**config.mk**
```make
export PLATFORM = asap7
export DESIGN_NAME = mesh_egress_port
export DESIGN_NICKNAME = d
export VERILOG_FILES = /design/src/rtl/mesh_pkg.sv /design/src/rtl/egress_fifo.sv /design/src/rtl/mesh_egress_port.sv
export SDC_FILE = /design/constraint.sdc
export NUM_CORES = 1
export LEC_CHECK = 0
export BUFFER_PORTS_ARGS = -buffer_cell BUFx2_ASAP7_75t_R
export CAP_MARGIN = 20
export CORE_MARGIN = 3
export CORE_UTILIZATION = 40
export CORNER = BC
export DETAILED_ROUTE_END_ITERATION = 8
export GPL_ROUTABILITY_DRIVEN = 0
export GPL_TIMING_DRIVEN = 0
export PLACE_DENSITY = 0.63
export SYNTH_ARGS = -nofsm -noshare
export SYNTH_HDL_FRONTEND = slang
export SYNTH_SLANG_ARGS = --single-unit
```
**constraint.sdc**
```tcl
# times in ps, capacitances in fF
create_clock -name clk -period 730 [get_ports clk]
set_clock_uncertainty 5 [all_clocks]
set_input_delay 182.5 -clock clk [delete_from_list [all_inputs] [get_ports clk]]
set_output_delay 182.5 -clock clk [all_outputs]
set_load 5 [all_outputs]
```
**src/rtl/mesh_pkg.sv**
```systemverilog
// Shared definitions for the mesh egress terminal: packet header layout,
// field offsets (measured from the packet MSB) and the egress FSM states.
package mesh_pkg;

  localparam int unsigned NXT_JMP_W = 8;
  localparam int unsigned ROW_W     = 4;
  localparam int unsigned COL_W     = 4;
  localparam int unsigned MODE_W    = 1;
  localparam int unsigned HDR_W     = NXT_JMP_W + ROW_W + COL_W + MODE_W;

  // Bit distance of each header field's MSB below the packet MSB.
  localparam int unsigned NXT_JMP_OFS = 0;
  localparam int unsigned DST_ROW_OFS = NXT_JMP_OFS + NXT_JMP_W;
  localparam int unsigned DST_COL_OFS = DST_ROW_OFS + ROW_W;
  localparam int unsigned MODE_OFS    = DST_COL_OFS + COL_W;

  // Header occupying the top HDR_W bits of every packet; payload follows.
  typedef struct packed {
    logic [NXT_JMP_W-1:0] nxt_jmp;
    logic [ROW_W-1:0]     dst_row;
    logic [COL_W-1:0]     dst_col;
    logic [MODE_W-1:0]    mode;
  } mesh_hdr_t;

  typedef enum logic [1:0] {
    ST_IDLE   = 2'd0,
    ST_ACTIVE = 2'd1,
    ST_DRAIN  = 2'd2
  } egress_state_t;

endpackage

```
**src/rtl/egress_fifo.sv**
```systemverilog
// Show-ahead receive FIFO for the egress terminal. Depth need not be a power
// of two; pointers wrap explicitly at fifo_depth.
// Ports: clk, reset (async, active-low), wr_en/wr_data (push), rd_en (pop head),
//        rd_valid (non-empty), rd_data (head entry, 0 when empty), count.
module egress_fifo #(
  parameter int unsigned pckg_sz    = 40,
  parameter int unsigned fifo_depth = 4
) (
  input  logic                              clk,
  input  logic                              reset,
  input  logic                              wr_en,
  input  logic [pckg_sz-1:0]                wr_data,
  input  logic                              rd_en,
  output logic                              rd_valid,
  output logic [pckg_sz-1:0]                rd_data,
  output logic [$clog2(fifo_depth+1)-1:0]   count
);

  localparam int unsigned CNT_W = $clog2(fifo_depth + 1);
  localparam int unsigned PTR_W = (fifo_depth > 1) ? $clog2(fifo_depth) : 1;

  logic [pckg_sz-1:0] mem [fifo_depth];
  logic [PTR_W-1:0]   wr_ptr;
  logic [PTR_W-1:0]   rd_ptr;

  function automatic logic [PTR_W-1:0] ptr_inc(input logic [PTR_W-1:0] p);
    return (p == PTR_W'(fifo_depth - 1)) ? '0 : p + PTR_W'(1);
  endfunction

  // Storage carries no reset; the output mux hides stale entries.
  always_ff @(posedge clk) begin
    if (wr_en) mem[wr_ptr] <= wr_data;
  end

  // Pointer and occupancy tracking.
  always_ff @(posedge clk or negedge reset) begin
    if (!reset) begin
      wr_ptr <= '0;
      rd_ptr <= '0;
      count  <= '0;
    end else begin
      if (wr_en) wr_ptr <= ptr_inc(wr_ptr);
      if (rd_en) rd_ptr <= ptr_inc(rd_ptr);
      case ({wr_en, rd_en})
        2'b10:   count <= count + CNT_W'(1);
        2'b01:   count <= count - CNT_W'(1);
        default: count <= count;
      endcase
    end
  end

  assign rd_valid = (count != '0);
  assign rd_data  = rd_valid ? mem[rd_ptr] : '0;

endmodule

```
**src/rtl/mesh_egress_port.sv**
```systemverilog
// Mesh egress terminal: pops packets from the mesh output port, keeps those
// addressed to this (ROW, COL) in a local FIFO for the host, drops the rest.
// Ports: clk, reset (async, active-low); mesh side pndng/data_out/pop/enable;
//        host side rx_valid/rx_data/rx_ready; stats pkt_cnt, misroute_cnt,
//        misroute (one-cycle pulse per dropped packet).
module mesh_egress_port
  import mesh_pkg::*;
#(
  parameter int unsigned     pckg_sz    = 40,
  parameter int unsigned     fifo_depth = 4,
  parameter logic [ROW_W-1:0] ROW       = '0,
  parameter logic [COL_W-1:0] COL       = '0
) (
  input  logic               clk,
  input  logic               reset,
  input  logic               pndng,
  input  logic [pckg_sz-1:0] data_out,
  output logic               pop,
  input  logic               enable,
  output logic               rx_valid,
  output logic [pckg_sz-1:0] rx_data,
  input  logic               rx_ready,
  output logic [15:0]        pkt_cnt,
  output logic [15:0]        misroute_cnt,
  output logic               misroute
);

  localparam int unsigned CNT_W = $clog2(fifo_depth + 1);

  egress_state_t    state;
  egress_state_t    state_nxt;
  logic [CNT_W-1:0] count;
  logic             fifo_full;
  logic             rd_en;
  logic             wr_en;
  logic             dst_match;

  assign dst_match = (data_out[pckg_sz-1-DST_ROW_OFS -: ROW_W] == ROW) &&
                     (data_out[pckg_sz-1-DST_COL_OFS -: COL_W] == COL);
  assign fifo_full = (count == CNT_W'(fifo_depth));
  assign rd_en     = rx_valid && rx_ready;
  assign wr_en     = pop && dst_match;

  // State register.
  always_ff @(posedge clk or negedge reset) begin
    if (!reset) state <= ST_IDLE;
    else        state <= state_nxt;
  end

  // Next state and mesh pop; a full FIFO may still pop when the host reads
  // on the same edge.
  always_comb begin
    state_nxt = state;
    pop       = 1'b0;
    case (state)
      ST_IDLE: begin
        if (enable) state_nxt = ST_ACTIVE;
      end
      ST_ACTIVE: begin
        pop = pndng && (!fifo_full || rd_en);
        if (!enable) state_nxt = ST_DRAIN;
      end
      ST_DRAIN: begin
        if (enable)         state_nxt = ST_ACTIVE;
        else if (!rx_valid) state_nxt = ST_IDLE;
      end
      default: state_nxt = ST_IDLE;
    endcase
    if (!reset) pop = 1'b0;
  end

  // Accepted count wraps; dropped count saturates.
  always_ff @(posedge clk or negedge reset) begin
    if (!reset) begin
      pkt_cnt      <= '0;
      misroute_cnt <= '0;
      misroute     <= 1'b0;
    end else begin
      misroute <= pop && !dst_match;
      if (wr_en) pkt_cnt <= pkt_cnt + 16'd1;
      if (pop && !dst_match && (misroute_cnt != 16'hFFFF))
        misroute_cnt <= misroute_cnt + 16'd1;
    end
  end

  egress_fifo #(
    .pckg_sz    (pckg_sz),
    .fifo_depth (fifo_depth)
  ) u_fifo (
    .clk      (clk),
    .reset    (reset),
    .wr_en    (wr_en),
    .wr_data  (data_out),
    .rd_en    (rd_en),
    .rd_valid (rx_valid),
    .rd_data  (rx_data),
    .count    (count)
  );

endmodule

```
Yosys cells after proc, flatten, opt, wreduce, memory -nomap -nowiden
Memory sizes are Yosys's and may differ from the RTL's. Index checks and enable logic that the tools add are counted.

Bits in registers: 42. Output and inout bits: 75. Memory bits (writable): 160. Memories: 1.

Memory list: u_fifo.mem (words 4, bits a word 40, read ports 1, clocked after memory_dff 0, wr ports 1, line egress_fifo.sv:22) `logic [pckg_sz-1:0] mem [fifo_depth];`.

Muxes and demuxes: 13. Equal/unequal tests: 11. Reduce and logical (&&, ||, !) cells: 15. $add $sub $neg: 6.

Operators by type and width (number): $mux W40 (1); $add A16 B1 Y16 const B (2); $ne A16 B16 Y1 const B (1); $mux W2 (6); $eq A2 B2 Y1 const B (4); $logic_not A4 Y1 (2); $logic_and A1 B1 Y1 (6); $pmux W2 S3 (1); $pmux W3 S2 (1); $add A2 B1 Y2 const B (2); $eq A2 B1 Y1 const B (2); $mux W1 (4); $ne A2 B2 Y1 const B (2); $add A3 B1 Y3 const B (1); $eq A3 B3 Y1 const B (1); $ne A3 B3 Y1 const B (1); $reduce_and A3 Y1 (1); $reduce_bool A3 Y1 (1); $sub A3 B1 Y3 const B (1); $logic_not A1 Y1 (2); $logic_not A2 Y1 (1); $reduce_bool A2 Y1 (1); $logic_or A1 B1 Y1 (1).

Depth between registers and ports, before layout
Depth in word-level cells: 9. Depth in mapped cells: 8. Gate-level depth less buffers: 5.

By module
From an unflattened synthesis, not the netlist that was laid out.

Cells, all modules: 1038. Area, all modules: 139.793 µm².

By module, submodules not included: egress_fifo (area each 113.039 µm², times used 1, cells each 863); mesh_egress_port (area each 26.754 µm², times used 1, cells each 175).

Worst setup path before layout
OpenSTA, ideal clock, no wires.

Path kind: in2out. Start point: in reset. End point: out pop. Data required time: 542.5 ps. Cell stages on the path: 4. Arrival: 258.1 ps. Setup slack: 284.4 ps. Buffers on the path: 1. Cell sequence: INVx1 OR4x1 BUFx2 NOR2x1.

Cells in the longest elaborated chain, start to end: 1.

RTL lines: start, declared (line mesh_egress_port.sv:15) `input logic reset,`; $mux W1 (line mesh_egress_port.sv:69) `if (!reset) pop = 1'b0;`; end, declared (line mesh_egress_port.sv:18) `output logic pop,`.

No other way between the ends.

Worst setup path in the final report
Same ends and word-level chain as after synthesis.

==> results.ini <==
[run_status]
status = finished, final reports clean

[logic_synthesis]
synthXorXnorAreaFrac_pct = 3.95
yosys_register_bits = 202
synth_comb_area_leader = simple AND/OR/NAND/NOR gates
synth_warnings = 1
synthesis.area_um2 = 134
seq_area_frac_synth_pct = 46.5
synthSimpleGateAreaFrac_pct = 20.8
ys_top_cells_by_area = DFFHQNx1, NAND2x1, OA21x2
synth-compound-area-share_pct = 20.6
synth.distinct_cells = 26
syn_inst = 1000
synth_fa_ha_area_share_pct = 0
synth.largest_area_cell = DFFHQNx1
avgSynthCellArea_um2 = 0.134
synth.top_cell.area_share_pct = 34.7

[placement]
dp_hpwl_um = 2200
port_buffers = 119
dpl.cell_count = 1294
place_area_um2 = 149

[global_routing]
grt_overflow = 0
grt_usage_pct = 6.14
grt_first_pass_wirelength_um = 4660
grt_max_degree = 44
grt_pass1_vias = 8330

[finish]
synthToLayoutAreaGrowth_pct = 14.9
instances_no_fill = 1336
utilization_pct = 46.6
mostFrequentLayoutCell = NAND2x1
n_antenna_cell = 0
design_area_um2 = 154
fin_nets = 1232
final_cell_mix = NAND2x1, BUFx2, OA21x2
drive_above_1_share_pct = 44.8

[worst_setup_path]
critPathBufInv = 4
cp_cell_sequence = BUFx2, INVx1, OR4x1, BUFx2, NOR2x1, BUFx2
slowest_stage = BUFx2
critPathArrivalTime_ps = 358
cp-end-kind = output port
required_ps = 543
critPathMaxStageDelay_ps = 57
start_kind = input port
path_delay_family = buffers and inverters
crit_type = input port to output port
cp_max_fo = 43
crit_top_cell = BUFx2

[timing]
max_slew_margin_pct = 53.9
rsz0062_at_grt = no
setup_viol = 0
finalCritPeriodShare_pct = 74.7
min_period_ps = 545
final_hold_viol_count = 0
tns_ps = 0
fmax_mhz = 1830
worstMarginPinSlew_ps = 148
maxSlewViolCount = 0

[routing]
dr.pass1.iters = 4
via_per_inst = 6.73
drc = 0
via_count = 8988
drt-total-wl_um = 3090
ant_nets = 0
wire_per_inst_um = 2.31
drtIter0Drc = 192

[pwr]
vdd_drop_max_mv = 2.02
power_density_nw_per_um2 = 9010
power.leakage_nw = 100

[die]
start_util_pct = 40.6
dieHeight_um = 24.3
dieArea_um2 = 592
core_um2 = 331
die_w_um = 24.3
row_count = 67
io_pins = 120

[clock_network]
postCtsSetupBuffers = 0
cts_resized = 0
numCtsBuffers = 25
clock_path_buffers = 3
cts_tree = built
cts-root-buf = BUFx4
clk_transition_reported_paths_ps = 12
cts_hold_repair.buffers = 0
cts.sinks = 202
clk-insertion-delay-late_ps = 71
htree_levels = 1

[job]
maxCapViolations = 0

[worst_hold_path]
hold_path.class = flip-flop to flip-flop

[synth_stat cells (all sizes together)]
cell type and number:
AND4 2, BUF 69, XOR2 1, XNOR2 32, OA211 80, AO21 1
INV 125, OA21 172, AND3 4, NAND3 1, NAND2 209, AND2 23
OR3 16, NOR3 1, DFFHQN 160, AOI21 1, OR4 20, DFFASRHQN 42
NOR2 21, TIEHI 1, OR5 12, OR2 2, OAI21 5
[metal layers]
layer / track usage (%) / vias up / wire [µm]
M7: 0 / - / 0
M6: 0 / 0 / 0
M5: 1.67 / 0 / 118
M4: 3.27 / 94 / 371
M3: 11.5 / 393 / 1380
M2: 13.5 / 4912 / 1220
M1: - / 3589 / -
[stage by stage]
| step | hold slack, ps | worst slack [ps] | total power, mW |
|---|---|---|---|
| 3_3_place_gp | 32.4 | 188 | 1.08 |
| 5_1_grt | 33.3 | 172 | 1.44 |
| 3_5_place_dp | 32.4 | 185 | 1.08 |
| 6_report | 32.7 | 185 | 1.39 |
| 2_1_floorplan | 31.3 | 284 | 0.916 |
| 4_1_cts | 32.9 | 184 | 1.41 |
[state kept, by name, summed over array words and instances, names as in the netlist]
| name | count |
|---|---|
| misroute | 1 |
| misroute_cnt | 16 |
| pkt_cnt | 16 |
| state | 2 |
| u_fifo.count | 3 |
| u_fifo.mem | 160 |
| u_fifo.rd_ptr | 2 |
| u_fifo.wr_ptr | 2 |
[power breakdown]
group          internal (mW)  total [mW]  switching, mW  leakage [nW]
clock network          0.181       0.334          0.152          4.61
registers              0.414       0.427         0.0132          25.1
logic                  0.281       0.631          0.350          70.4
total                  0.876        1.39          0.515           100
[path summary, 6_finish.rpt]
path	start	endpoint	slack, ps	cells past startpoint
max in group asynchronous	reset	pkt_cnt[15]	555	1
setup reg to reg	misroute_cnt[0]	misroute_cnt[10]	484	6
hold / removal	u_fifo.mem[2][27]	u_fifo.mem[2][27]	33	1
hold reg to reg	u_fifo.mem[2][27]	u_fifo.mem[2][27]	33	1
setup / recovery	reset	pop	185	6
min in group asynchronous	reset	misroute_cnt[12]	129	1
[area by class of cell]
type                            instances  area, µm²
Timing Repair Buffer                  119       8.68
Fill cell                            1771        177
Inverter                              125       5.47
Tap cell                              134       3.91
Sequential cell                       202       62.6
Multi-Input combinational cell        603       61.0
Clock buffer                           39       5.42
Clock inverter                          3      0.233
Buffer                                 69       5.35
Tie cell                               42       1.84
[kinds of logic after synthesis]
kind of cell | count (synthesis)
xor+xnor | 33
buf+inv | 194
flops | 202
compound gates | 259
other cells | 1
simple gates | 311
Note: power is estimated with default switching activity, not from simulation.
